`src/rtl/proj_slot_scheduler_pkg.sv`:
```
// rtl/proj_slot_scheduler_pkg.sv - shared constants and state type for the projectile slot scheduler
//
// Purpose: single source for slot ids, slot count, screen geometry and the
// scheduler state encoding. Shared by the scheduler and anything else that
// talks about projectile slots.
// Ports: none (package).
package proj_slot_scheduler_pkg;

   localparam int         NUM_PROJ           = 3;
   localparam logic [1:0] SLOT_NONE          = 2'd0;

   // Screen geometry; a slot at or above DEF_TOP_Y has left the play field.
   localparam int         SCREEN_H           = 480;
   localparam logic [8:0] DEF_TOP_Y          = 9'd4;

   localparam int         DEF_COOLDOWN_TICKS = 8;
   localparam int         DEF_CD_W           = 4;

   typedef enum logic {
      ST_READY    = 1'b0,
      ST_COOLDOWN = 1'b1
   } sched_state_t;

endpackage

```
`src/rtl/cooldown_timer.sv`:
```
// rtl/cooldown_timer.sv - loadable down-counter that counts movement ticks to zero
//
// Purpose: generic tick-based cooldown. Loaded with a value, counts down one
// per tick, holds at zero. Reusable for enemy fire-rate limiting.
// Ports:
//   clk       in  system clock
//   rst       in  asynchronous active-high reset (count -> 0)
//   load      in  load load_val this cycle (wins over tick)
//   load_val  in  W-bit reload value
//   tick      in  1-cycle decrement strobe
//   done      out count is zero, or reaches zero at this edge
module cooldown_timer #(
   parameter int W = 4
) (
   input  logic         clk,
   input  logic         rst,
   input  logic         load,
   input  logic [W-1:0] load_val,
   input  logic         tick,
   output logic         done
);

   logic [W-1:0] count;

   // done looks one edge ahead so the owner can leave cooldown on the same
   // edge that the counter lands on zero.
   assign done = (count == '0) || (tick && (count == W'(1)));

   always_ff @(posedge clk or posedge rst) begin
      if (rst) begin
         count <= '0;
      end else if (load) begin
         count <= load_val;
      end else if (tick && (count != '0)) begin
         count <= count - W'(1);
      end
   end

endmodule

```
`src/rtl/proj_slot_scheduler.sv`:
```
// rtl/proj_slot_scheduler.sv - allocates, moves and retires the three player projectile slots
//
// Purpose: turns fire-button edges into slot spawns (with cooldown), retires
// slots on enemy hit or on reaching the top of the screen, and gates the
// per-tick movement of the projectile datapath.
// Ports:
//   clk, rst          clock; asynchronous active-high reset
//   pulse_projSpeed   1-cycle movement tick
//   shoot             debounced fire button (level)
//   projHit           collision unit hit strobe
//   collidedProj      hit slot id 1..3, 0 = none
//   proj1Y..proj3Y    current Y of each slot
//   slot_active       bit i = slot i+1 in flight
//   spawn/spawn_slot  1-cycle spawn strobe and slot id (0 when idle)
//   move_en           1-cycle step strobe for every active slot
//   retire            1-cycle per-slot park strobe
//   ready             cooldown expired and a slot is free
//   shots_fired       saturating spawn count
module proj_slot_scheduler
   import proj_slot_scheduler_pkg::*;
#(
   parameter int         COOLDOWN_TICKS = DEF_COOLDOWN_TICKS,
   parameter logic [8:0] TOP_Y          = DEF_TOP_Y,
   parameter int         CD_W           = DEF_CD_W
) (
   input  logic       clk,
   input  logic       rst,
   input  logic       pulse_projSpeed,
   input  logic       shoot,
   input  logic       projHit,
   input  logic [1:0] collidedProj,
   input  logic [8:0] proj1Y,
   input  logic [8:0] proj2Y,
   input  logic [8:0] proj3Y,
   output logic [2:0] slot_active,
   output logic       spawn,
   output logic [1:0] spawn_slot,
   output logic       move_en,
   output logic [2:0] retire,
   output logic       ready,
   output logic [7:0] shots_fired
);

   sched_state_t state;
   logic         shoot_q;
   logic         req;
   logic         full;
   logic         fire;
   logic         cd_done;
   logic [1:0]   alloc_id;
   logic [2:0]   alloc_mask;
   logic [2:0]   hit_mask;
   logic [2:0]   top_mask;
   logic [2:0]   retire_mask;

   cooldown_timer #(.W(CD_W)) u_cooldown (
      .clk      (clk),
      .rst      (rst),
      .load     (fire),
      .load_val (CD_W'(COOLDOWN_TICKS)),
      .tick     (pulse_projSpeed),
      .done     (cd_done)
   );

   always_comb begin
      req  = shoot & ~shoot_q;
      full = &slot_active;

      // Lowest-index free slot, taken from the pre-edge occupancy so a slot
      // freed this cycle only becomes allocatable next cycle.
      alloc_id   = SLOT_NONE;
      alloc_mask = 3'b000;
      if (!slot_active[0]) begin
         alloc_id   = 2'd1;
         alloc_mask = 3'b001;
      end else if (!slot_active[1]) begin
         alloc_id   = 2'd2;
         alloc_mask = 3'b010;
      end else if (!slot_active[2]) begin
         alloc_id   = 2'd3;
         alloc_mask = 3'b100;
      end

      fire = (state == ST_READY) && req && !full;

      // Hits on inactive slots (including the one being spawned) are ignored.
      hit_mask = 3'b000;
      if (projHit && (collidedProj != SLOT_NONE)) begin
         hit_mask[collidedProj - 2'd1] = 1'b1;
      end
      hit_mask = hit_mask & slot_active;

      top_mask = {3{pulse_projSpeed}} & slot_active &
                 {(proj3Y <= TOP_Y), (proj2Y <= TOP_Y), (proj1Y <= TOP_Y)};

      // OR-merge so a simultaneous hit and top-retire yield one pulse.
      retire_mask = hit_mask | top_mask;
   end

   always_ff @(posedge clk or posedge rst) begin
      if (rst) begin
         state       <= ST_READY;
         shoot_q     <= 1'b0;
         slot_active <= 3'b000;
         spawn       <= 1'b0;
         spawn_slot  <= SLOT_NONE;
         move_en     <= 1'b0;
         retire      <= 3'b000;
         ready       <= 1'b0;
         shots_fired <= 8'd0;
      end else begin
         shoot_q     <= shoot;
         spawn       <= fire;
         spawn_slot  <= fire ? alloc_id : SLOT_NONE;
         slot_active <= (slot_active & ~retire_mask) | (fire ? alloc_mask : 3'b000);
         retire      <= retire_mask;
         // Uses pre-edge occupancy: a slot spawned on this tick is not moved.
         move_en     <= pulse_projSpeed && (|slot_active);
         ready       <= (state == ST_READY) && !full;

         if (fire && (shots_fired != 8'hFF)) begin
            shots_fired <= shots_fired + 8'd1;
         end

         case (state)
            ST_READY: begin
               // A zero cooldown never leaves READY: one shot per edge.
               if (fire && (COOLDOWN_TICKS != 0)) begin
                  state <= ST_COOLDOWN;
               end
            end
            ST_COOLDOWN: begin
               if (cd_done) begin
                  state <= ST_READY;
               end
            end
            default: state <= ST_READY;
         endcase
      end
   end

endmodule

```
`config.mk`:
```
export PLATFORM = ihp-sg13g2
export DESIGN_NAME = proj_slot_scheduler
export DESIGN_NICKNAME = d
export VERILOG_FILES = /design/src/rtl/proj_slot_scheduler_pkg.sv /design/src/rtl/cooldown_timer.sv /design/src/rtl/proj_slot_scheduler.sv
export SDC_FILE = /design/constraint.sdc
export NUM_CORES = 1
export LEC_CHECK = 0
export ABC_AREA = 1
export BUFFER_PORTS_ARGS = -buffer_cell sg13g2_buf_2
export CAP_MARGIN = 20
export CORE_MARGIN = 18
export CORE_UTILIZATION = 52
export DETAILED_ROUTE_END_ITERATION = 16
export PLACE_DENSITY = 0.9
export SLEW_MARGIN = 40
export SYNTH_ARGS = -nofsm -noshare
export SYNTH_HDL_FRONTEND = slang
export SYNTH_SLANG_ARGS = --single-unit
export TNS_END_PERCENT = 20
```
`constraint.sdc`:
```
create_clock -name clk -period 2.5 [get_ports clk]
set_clock_uncertainty 0.2 [all_clocks]
set_input_delay 0.125 -clock clk [delete_from_list [all_inputs] [get_ports clk]]
set_output_delay 0.125 -clock clk [all_outputs]
set_load 0.05 [all_outputs]
```
==> metrics list, run 1 <==
- Worst slew pin tran: about 0.34 ns
- Crit end category: flip-flop
- Vias per std cell: about 6.0
- The detailed router finished its first iteration with just under 80 violations.
* Highest metal used: Metal4
- Relative contribution of sequential cells to total power: between 50% and 60%
- After detailed routing, the average wire length per cell comes to 27.0 um.
- Setup repair after global routing left no endpoint under its margin.
- For this design the top-level I/O count stands at 53.
- Synth top area cells: dfrbpq_1 59%, nand3_1 9.2%, a21oi_1 6.6%, nand2_1 5.9%, inv_1 3.9%
* Final-report hold violation count: 0
- Metal2 Wirelength: 3150 um
* Data arrival time of the worst path: ~2.2 ns
* Fraction of final layout cells sized beyond drive strength 1: a little under 30%
* Die area: slightly below 0.01 mm^2
- Entering global routing, the biggest net connects 9 pins.
- Net switching is 31.7% of the power.
* CORE AREA: 0.00380 mm^2
* Number of flip-flops and latches in the synthesized netlist: 25
- Minimum setup slack after placement: just under 1 ns
- Global routing used around 8.4% of the available tracks.
- Mapped cell area: 0.00207 mm^2
* Top delay family on crit path: buffers and inverters
- Time the final worst path needs with I/O delays and setup: about 2.3 ns
* Floorplan die height: about 99 um
* Worst Setup Path Type: in2reg
- Routability cong.: 0.569
- Summed over all nets, the switching power comes to about 0.40 mW.
- In the finished design, the share of the clock period the worst path needs comes to 92.5%.
- Simple-Gate Fraction of Synth Area: roughly a quarter
* Dominant register cell in the synthesized netlist: dfrbpq_1
- Number of nets in the finished design: about 240
- During placement, the flow inserted port buffers numbering 52.
- Of all nets on the critical path, the largest fanout is 6.
- The repair_antennas step left the layout with diodes totalling 0.
- Summing the areas of all compound-gate instances in the mapped netlist gives 9.19% of the synthesized area.
* Largest family of logic cells by synthesized area: simple AND/OR/NAND/NOR gates
* Number of clock sinks: 25
- Critical Path, Cell by Cell: dlygate4sd3_1 > buf_2 > inv_1 > nor4_1 > dlygate4sd3_1 > nand3_1 > dlygate4sd3_1 > a21oi_1 > dlygate4sd3_1
- Static timing analysis puts the maximum clock frequency at around 430 MHz.
- Of the post-synthesis cell area, the part taken by muxes is 0%.
* Initial antenna violation count: 0
- Global-route wire length before repair: roughly 8300 um
* Filler cells: ~170
* Metal4 wirelength from detailed routing: 386 um
- Min setup slack post-route: around 0.19 ns
* Floorplan row count: 16
* Count of buffering cells on the critical path with inverters included: 6
- Cell Int Power: between 0.8 and 0.9 mW
* Length of routed Metal3 wiring: 1910 um
- Most common cell after layout, fill and taps aside: buf_2
- In this run the power density over the cells is ~440 mW/mm^2.
* Most frequent cells in the layout: 57 x buf_2, 25 x dfrbpq_1, 21 x nand3_1, 18 x inv_1, 17 x nand2_1
- Max Transition Viols Final: 0
- Die extent in x: 99.2 um
- Count of antenna-violating nets left after detailed routing: 0
* Critical path's largest stage delay: 0.44 ns
- Across the VDD grid, the largest voltage drop is between 2 and 2.5 mV.
- The slowest stage of the critical path belongs to the cell dlygate4sd3_1.
- Insertion delay of the later-clocked pin in the worst-skew pair: ~0.22 ns
- The root buffer cell chosen for the clock tree is buf_2.
- In this run the tightest slew margin relative to its limit is 86.4%.
- Max-capacitance violation count: 0
* Remaining global-route overflow: 0
- Synthesized instance count: between 100 and 150
- The routed layout has between 1000 and 1500 vias.
- # H-tree levels: 2
- Each instance of the synthesized netlist takes up on average about 17 um^2.
- Distinct cells, synth: 19
- In this run the static leakage power is 79.1 nW.
- After synthesis, the largest area contributor takes up between 50% and 60% of total cell area.
- The initial utilization of the core area, before any placement, comes to 54.5%.
* Final count of negative-setup-slack endpoints: 0
- TritonCTS built the clock tree.
* Area leader, netlist: dfrbpq_1
- Summed over all failing endpoints, the final setup total negative slack is 0 ns.
- The max-fanout violation count is 0.
* Combinational share of power: around 30%
* CTS buffer count: 5
- Drt pass-1 iters: 4
- Clock-pin transition on the worst setup and hold timing paths: approximately 0.08 ns
- The clock network accounts for between 10% and 20% of the total power.
- Remaining DRCs: 0
- Sequential cells were found to cover between 50% and 60% of the synthesized design area.
* Total Routed Length: approximately 5500 um
* Critical path startpoint category: primary input
- Total nets after synthesis: 158
- At the worst endpoint, the required time is 2.40 ns.
* Number of well taps: 0
* Class of the tightest hold or removal check: in2reg
- Relative to the synthesized area, the layout overhead comes to 38.5%.
- DP HPWL: a little under 4000 um
- Buffer depth of the longest clock path: 2
* Top cell by count, worst path: dlygate4sd3_1
- The flow ran to the end, and the final reports show no timing, DRC or antenna violations.
- Area share of xor/xnor cells in the synthesized design: under 10%
* Yosys warning count: 1
- Vias in the first global route: 1178
-- cell type report --
cell class	instances	area, um^2	area share (%)
multi-input cells	82	751	26.2
inverters	16	88.9	3.10
repair buffers	71	746	26.0
clock buffers	5	45.4	1.58
clock inverters	3	16.3	0.569
flip-flops and latches	25	1220	42.6
-- cell families (layout without fill, tap and decap cells) --
logic type                Yosys count  after routing
DFF                                25             25
buffers and inverters              17             95
AOI/OAI and AO/OA                  21             21
xor gates and xnor gates            3              3
and+or+nand+nor                    58             58
-- layer usage --
layer / vias to the layer above / GRT usage, %
Metal5: - / 0
Metal4: 0 / 0.765
Metal3: 65 / 9.77
Metal2: 547 / 25.1
Metal1: 595 / -
-- state kept, by name, indices dropped and copies added (netlist names) --
register	flops
shots_fired	8
u_cooldown.count	4
retire	3
slot_active	3
spawn_slot	2
move_en	1
ready	1
shoot_q	1
spawn	1
state	1
-- synthesized netlist by cell type (2+ instances only) --
cell      count
a21oi_1      15
dfrbpq_1     25
inv_1        15
nand2_1      17
nand3_1      21
nand3b_1      2
nand4_1       2
nor2_1        3
nor2b_1       3
nor3_1        3
nor4_1        4
o21ai_1       6
xnor2_1       2
-- worst paths after layout --
check | end | from | depth (start not counted) | slack, ns
setup / recovery | retire[2]$_DFF_PP0_ | pulse_projSpeed | 9 | 0.19
hold / removal | slot_active[0]$_DFF_PP0_ | proj1Y[3] | 5 | 0.02
setup reg to reg | shots_fired[5]$_DFFE_PP0P_ | slot_active[1]$_DFF_PP0_ | 9 | 0.91
hold reg to reg | ready$_DFF_PP0_ | state$_DFF_PP0_ | 1 | 0.10
max in group asynchronous | u_cooldown.count[1]$_DFFE_PP0P_ | rst | 4 | 1.48
min in group asynchronous | state$_DFF_PP0_ | rst | 3 | 0.33
-- per-stage QoR --
stage | util [%] | instance area [um^2] | instances | hold slack, ns | total power, mW
2_1_floorplan | - | 2070 | 124 | -0.0428 | 0.989
3_3_place_gp | 67.5 | 2570 | 179 | 0.0230 | 1.09
3_5_place_dp | 67.5 | 2570 | 179 | 0.0225 | 1.11
4_1_cts | 75.5 | 2870 | 202 | 0.000198 | 1.25
5_1_grt | 75.5 | 2870 | 202 | 0.0131 | 1.31
6_report | 75.5 | 2870 | 202 | 0.0160 | 1.25
-- worst reg2reg max path: stages (launching register included) --
cell      delay (ns)
dfrbpq_1        0.24
nand2_1         0.05
inv_1           0.03
a21oi_1         0.08
nand2_1         0.18
inv_2           0.12
buf_1           0.18
nand2_1         0.22
nand3_1         0.10
nand2_1         0.05
-- power by group through the flow --
| stage | clock (mW) | combinational (mW) | sequential, mW |
|---|---|---|---|
| 3_5_place_dp | 0 | 0.356 | 0.756 |
| 5_1_grt | 0.148 | 0.407 | 0.755 |
| 6_report | 0.131 | 0.375 | 0.748 |
| 3_3_place_gp | 0 | 0.344 | 0.750 |
| 4_1_cts | 0.132 | 0.370 | 0.745 |
| 2_1_floorplan | 0 | 0.127 | 0.863 |
-- timing repair --
| item | 4_1_cts | 5_1_grt |
|---|---|---|
| hold buffers | 15 | 0 |
| gates resized for setup | 0 | 0 |
| setup buffers | 0 | 0 |
| hold endpoints to repair | 10 | 0 |
Note: power is estimated with default switching activity, not from simulation.
==> inputs of run 2 (changes only) <==
- CTS_BUF_LIST: not set -> sg13g2_buf_8 sg13g2_buf_16
==> metrics list, run 2 (synthesized netlist as in run 1, its figures left out) <==
- The flow ran to the end, and the final reports show no timing, DRC or antenna violations.
- Metal2 is the most crowded layer.
- The global routing Metal3 resource utilization is 9.16% (-0.61 points).
- Routed wirelength normalized by instance count: 25.4 um (-5.8%)
- Most common cell after layout, fill and taps aside: buf_2
- Initial antenna violation count: 0 (unchanged)
- The Metal4 wire length is 161 um (-58%).
* Peak supply drop: 2.63 mV (+27%)
- CTS buffer count: 5 (unchanged)
- The net switching component of the power is 0.403 mW (+1.4%).
- The number of buffers between clock root and the deepest sink came to 2 (unchanged).
* Flop2flop setup slack: 0.94 ns (+0.03 ns)
* Critical Path RT: 2.32 ns (-0.08 ns)
* Most frequent cells in the layout: 52 x buf_2, 25 x dfrbpq_1, 21 x nand3_1, 18 x inv_1, 17 x nand2_1
- The number of DRC markers in iteration 0 came to 82 (+5.1%).
- The post-CTS setup buffer count was 0 (unchanged).
- The Metal3 wire length was 1790 um (-6.1%).
- The relative contribution of the clock network to total power came to 18.4% (+8.0 points).
- Combinational share of power: 26.2% (-3.7 points)
- The post-route clock period utilization was 65.7% (-27 points).
- Remaining global-route overflow: 0 (unchanged)
- The total inserted antenna cells is 0 (unchanged).
- Num ports: 53 (unchanged)
- Class of the tightest hold or removal check: in2reg
- Worst slew pin tran: 0.350 ns (+0.0105 ns)
* Slew headroom: 86.0% (-0.42 points)
* Drt pass-1 iters: 4 (unchanged)
- Fmax achieved: 609 MHz (+41%)
- Die extent in x: 99.2 um (unchanged)
- Crit end category: flip-flop
- The flip-flop and latch area was 0.00122 mm^2 (unchanged).
* Count of antenna-violating nets left after detailed routing: 0 (unchanged)
* Maximum number of pins on one net before global-route repair: 9 (unchanged)
- Cells resized by post-CTS repair: 0 (unchanged)
- Min setup slack post-route: 0.858 ns (+0.671 ns)
- Cell leakage power: 86.0 nW (+8.7%)
- Launch instance of the worst register-to-register path: shots_fired[0]$_DFFE_PP0P_
- The area used by multi-input combinational logic came to 751 um^2 (unchanged).
- The fill cell total of the finished layout came to 173 (+0.58%).
- The largest registers in the layout are shots_fired x8, u_cooldown.count x4.
- The worst setup path is launched from a primary input.
- Final total negative setup slack: 0 ns (unchanged)
* Worst Setup Path Type: in2reg
* Count of input and output buffers: 52 (unchanged)
- Minimum setup slack after placement: 0.974 ns (unchanged)
- In this run the worst setup path begins at shoot.
- CORE AREA: 0.00380 mm^2 (unchanged)
- Fin Hold WS: 0.00316 ns (-0.0128 ns)
- Insertion delay of the later-clocked pin in the worst-skew pair: 0.14 ns (-0.08 ns)
- Root buffer selected by CTS: buf_8
- Floorplan die height: 99.2 um (unchanged)
- Total Routed Length: 4830 um (-11%)
- The placed wire-length estimate was 3880 um (unchanged).
- Cell Int Power: 0.960 mW (+12%)
- The area growth from synthesis to layout is 32.5%.
- # H-tree levels: 2 (unchanged)
- The via count normalized by instance count came to 5.92 (-1.0%).
- The switching portion of total power is 29.6% (-2.1 points).
- Max-capacitance violation count: 0 (unchanged)
- Flip-flop count of the largest register after layout: 8 (unchanged)
- The floorplan die area is 0.00983 mm^2 (unchanged).
- Power Dens Cells: 496 mW/mm^2 (+14%)
- Number of well taps: 0 (unchanged)
* Final count of negative-setup-slack endpoints: 0 (unchanged)
* Vias after detailed routing: 1124 (-6.9%)
- The first-pass GRT wire length is 7450 um (-10%).
- The sequential share of power came to 55.4% (-4.2 points).
- The minimum period implied by the final worst setup slack is 1.64 ns (-0.671 ns).
- Floorplan row count: 16 (unchanged)
* Final-report hold violation count: 0 (unchanged)
- Clock-pin transition on the worst setup and hold timing paths: 0.03 ns (-0.05 ns)
- TritonCTS built the clock tree.
- Post-route core utilization: 72.3% (-3.2 points)
* Routability cong.: 0.569 (unchanged)
- The initial cell density of the core was 54.5% (unchanged).
- GR Metal2 Demand/Resource: 21.5% (-3.6 points)
- The critical path data arrival time came to 1.47 ns (-0.74 ns).
- The Metal4 demand-to-capacity share in global routing is 0% (-0.77 points).
* Vias in the first global route: 1094 (-7.1%)
- The count of placed standard cells in the final layout, fillers left out was 190 (-5.9%).
* Number of nets in the finished design: 223 (-5.1%)
- Metal2 Wirelength: 2870 um (-8.9%)
- The global-route usage over all layers is 7.27% (-1.1 points).
* Highest net fanout along the worst path: 7 (+1)
* Fraction of final layout cells sized beyond drive strength 1: 31.6% (+1.9 points)
* Remaining DRCs: 0 (unchanged)
- More flip-flops sit in one register than any other, and that register is shots_fired.
- The CTS sink count is 25 (unchanged).
- The startpoint identified for the worst hold timing path is collidedProj[0].
* RSZ-0062 raised after global routing: no
- The number of instances in the placed design came to 179 (unchanged).
- Number of max-fanout violations in the final report: 0 (unchanged)
* Max Transition Viols Final: 0 (unchanged)
[run 2: cell count changes in the layout (fill, tap and decap cells not counted)]
| cell | previous run | this run |
|---|---|---|
| buf_8 | 0 | 5 |
| buf_2 | 57 | 52 |
| dlygate4sd3_1 | 15 | 3 |
[run 2: metrics by stage]
stage | cell area, um^2 | total power [mW]
2_1_floorplan | 2070 | 0.989
3_3_place_gp | 2570 | 1.09
3_5_place_dp | 2570 | 1.11
4_1_cts | 2750 | 1.37
5_1_grt | 2750 | 1.43
6_report | 2750 | 1.36
[run 2: repair_timing]
action                                  4_1_cts  5_1_grt
hold buffers                                  3        0
hold endpoints to repair                      3        0
endpoints found under the setup margin        0        0
[run 2: path summary, 6_finish.rpt]
| check | to | depth (start not counted) |
|---|---|---|
| max | shots_fired[5]$_DFFE_PP0P_ | 9 |
| min | retire[0]$_DFF_PP0_ | 3 |
| max reg2reg | shots_fired[0]$_DFFE_PP0P_ | 5 |
| min reg2reg | ready$_DFF_PP0_ | 1 |
| max in group asynchronous | u_cooldown.count[1]$_DFFE_PP0P_ | 3 |
| min in group asynchronous | state$_DFF_PP0_ | 2 |
[run 2: per-layer routing]
layer	vias up	part of all wire, %
Metal1	573	-
Metal3	45	37
Metal2	506	59
Metal5	-	0
Metal4	0	3.3
[run 2: power by group through the flow]
stage / Clock (mW) / Sequential [mW] / Combinational (mW)
4_1_cts: 0.255 / 0.754 / 0.360
2_1_floorplan: 0 / 0.863 / 0.127
6_report: 0.251 / 0.755 / 0.357
5_1_grt: 0.272 / 0.763 / 0.390
3_3_place_gp: 0 / 0.750 / 0.344
3_5_place_dp: 0 / 0.756 / 0.356
[run 2: area by class of cell]
class	count	share of cell area [%]
sequential	25	44.6
clock inverter	3	0.594
timing repair buffer	59	20.0
inverter	16	3.23
multi-input combinational	82	27.3
clock buffer	5	4.29
[run 2: worst max-delay path: stages]
cell and delay [ns]:
dlygate4sd3_1 0.35, buf_2 0.08, nor2b_1 0.10, nand2_1 0.16, inv_2 0.11, buf_1 0.18, nand2_1 0.21, nand3_1 0.10
nand2_1 0.05
==> inputs of run 3 (changes only) <==
- CORE_UTILIZATION: 52 -> 43
- PLACE_DENSITY: 0.9 -> 0.8
- clock period: 2.5 -> 1.4 ns (I/O delays scaled with it)
==> metrics list, run 3 (synthesized netlist as in run 1, its figures left out) <==
- Setup repair after global routing could not meet its margin everywhere.
* Metal2 Wirelength: 3450 um (+20%)
- The aggregate routed wire length was 6120 um (+27%).
- Global-route wire length before repair: 9480 um (+27%)
- Routability cong.: 0.477 (-16%)
- In this run the most critical hold path is launched from proj2Y[5].
* Status: finished with violations
- Biggest register: shots_fired
* Violations in the final reports: negative hold slack
- DP HPWL: 3610 um (-6.9%)
- Initial antenna violation count: 0 (unchanged)
* Buffer depth of the longest clock path: 2 (unchanged)
- Peak supply drop: 7.69 mV (+190%)
- Vias after detailed routing: 1352 (+20%)
- The critical path data required time is 1.22 ns (-1.10 ns).
- The setup path with the least slack is of type in2reg.
* Root buffer selected by CTS: buf_8
- The Metal4 wire length came to 835 um (+420%).
- The total count of max-transition violations in the final report came to 0 (unchanged).
- CTS buffer count: 5 (unchanged)
- Fraction of final layout cells sized beyond drive strength 1: 29.9% (-1.7 points)
- The critical path data arrival time is 1.20 ns (-0.27 ns).
* Insertion delay of the later-clocked pin in the worst-skew pair: 0.14 ns (about the same)
- The post-CTS setup buffer count was 0 (unchanged).
* Most Crowded Layer GR: Metal2
- The first-pass detailed-route iteration total is 4 (unchanged).
- Number of design-rule violations left by the first detailed-router iteration: 128 (+56%)
* Die extent in x: 105 um (+6.3%)
- The hold violation count in the final report is 1 (+1).
- Flop2flop setup slack: 0.05 ns (-0.89 ns)
- The startpoint identified for the worst register-to-register timing path is shots_fired[2]$_DFFE_PP0P_.
* Max-capacitance violation count: 0 (unchanged)
- Metal3 Use GR: 8.41% (-0.75 points)
- Die area: 0.0111 mm^2 (+13%)
- The largest registers in the layout are shots_fired x8, u_cooldown.count x4.
* Most frequent cells in the layout: 52 x buf_2, 24 x dlygate4sd3_1, 23 x dfrbpq_1, 21 x nand3_1, 18 x inv_1
* Clock-pin transition on the worst setup and hold timing paths: 0.03 ns (about the same)
- The tightest hold margin came to -0.0163 ns (-0.0195 ns).
* Number of diodes added for antenna fixing: 0 (unchanged)
- The total power density per cell area came to 799 mW/mm^2 (+61%).
* Number of nets in the finished design: 247 (+11%)
- GR Metal2 Demand/Resource: 25.4% (+3.9 points)
* Number of max-fanout violations in the final report: 0 (unchanged)
- Cell leakage power: 123 nW (+43%)
- Sum of internal, switching and leakage power: 2.51 mW (+84%)
- Floorplan row count: 18 (+2)
- Flip-flop count of the largest register after layout: 8 (unchanged)
* Remaining global-route overflow: 0 (unchanged)
* Crit end category: flip-flop
- The port buffer count came to 52 (unchanged).
* Length of routed Metal3 wiring: 1810 um (+0.84%)
* Post-route cell area: 0.00314 mm^2 (+14%)
- Time the final worst path needs with I/O delays and setup: between 1 and 1.5 ns
- Critical path startpoint category: primary input
- TritonCTS clock tree: done
- The pin count of the biggest net entering global routing is 9 (unchanged).
- Post-route core utilization: 66.7% (-5.6 points)
- Slew headroom: 87.4% (+1.4 points)
- The routed wire length per instance is 28.6 um (+12%).
- The remaining antenna violation count was 0 (unchanged).
* Worst slew pin tran: 0.316 ns (-0.0343 ns)
- Metal4 demand-to-capacity share in global routing: 1.78% (+1.8 points)
- Vias per std cell: 6.32 (+6.8%)
* Most common cell after layout, fill and taps aside: buf_2
* Remaining DRCs: 0 (unchanged)
- The post-detailed-placement cell area came to 0.00258 mm^2 (+0.71%).
* Layout area overhead: 51.2%
* Floorplan die height: 105 um (+6.3%)
- Number of well taps: 0 (unchanged)
* Critical path origin: collidedProj[1]
- Initial cell density of the core: 44.1% (-10 points)
* # H-tree levels: 2 (unchanged)
* Highest net fanout along the worst path: 3 (-4)
- Class of the tightest hold or removal check: in2reg
- The endpoint identified for the worst register-to-register timing path is shots_fired[0]$_DFFE_PP0P_.
- After layout, the worst path uses 98.7% of the clock period.
* Final count of negative-setup-slack endpoints: 0 (unchanged)
- The global-route usage over all layers is 8.27% (+1.0 points).
- The length in cells of the worst reg-to-reg path is 5 (unchanged).
- The placeable core region is 0.00470 mm^2 (+24%).
- The most critical setup path has its endpoint at slot_active[2]$_DFF_PP0_.
- Fmax achieved: between 700 and 800 MHz
* Number of clock sinks: 25 (unchanged)
- Vias in the first global route: 1300 (+19%)
- Num ports: 53 (unchanged)
run 3: changes by cell type in the layout (fill, tap and decap cells not counted), sizes merged:
cell	previous run	this run
dlygate4sd3	3	24
buf	61	63
dlygate4sd2	0	1
run 3: area by class of cell:
class	instances	area (um^2)
fillers	225	1570
clock inverters	3	16.3
multi-input cells	82	762
clock buffers	5	118
inverters	16	88.9
flip-flops and latches	25	1230
repair buffers	83	922
run 3: how the worst min path moves through the flow:
stage          slack, ns  cells past startpoint                   to
6_report           -0.02                      4  retire[1]$_DFF_PP0_
3_5_place_dp       -0.03                      1    shoot_q$_DFF_PP0_
5_1_grt            0.008                      4  retire[1]$_DFF_PP0_
2_1_floorplan       -0.1                      0    shoot_q$_DFF_PP0_
4_1_cts            0.003                      4  retire[0]$_DFF_PP0_
3_3_place_gp       -0.03                      1    shoot_q$_DFF_PP0_
run 3: per-layer routing:
metal	part of all wire [%]	vias to the layer above
Metal2	56	637
Metal4	14	2
Metal3	30	89
Metal1	-	624
Metal5	0.34	-
run 3: worst max-delay path: stages:
cell and delay, ns:
dlygate4sd3_1 0.36, buf_2 0.10, nand3_1 0.08, dlygate4sd3_1 0.43, a21oi_2 0.11, a21oi_1 0.05
run 3: what timing repair did:
item,4_1_cts,5_1_grt
hold buffers,29,0
endpoints found under the hold margin,9,0
gates resized for setup,0,3
setup endpoints to repair,0,10
run 3: report_power, final:
| group | switching (mW) | internal [mW] |
|---|---|---|
| Clock | 0.174 | 0.270 |
| Combinational | 0.465 | 0.240 |
| Sequential | 0.112 | 1.25 |
run 3: per-stage QoR:
| stage | setup TNS, ns | std cells | setup WS, ns |
|---|---|---|---|
| 3_5_place_dp | 0 | 181 | 0.0813 |
| 4_1_cts | 0 | 218 | 0.0330 |
| 5_1_grt | -0.167 | 214 | -0.0385 |
| 2_1_floorplan | 0 | 124 | 0.0163 |
| 6_report | 0 | 214 | 0.0187 |
| 3_3_place_gp | 0 | 181 | 0.185 |
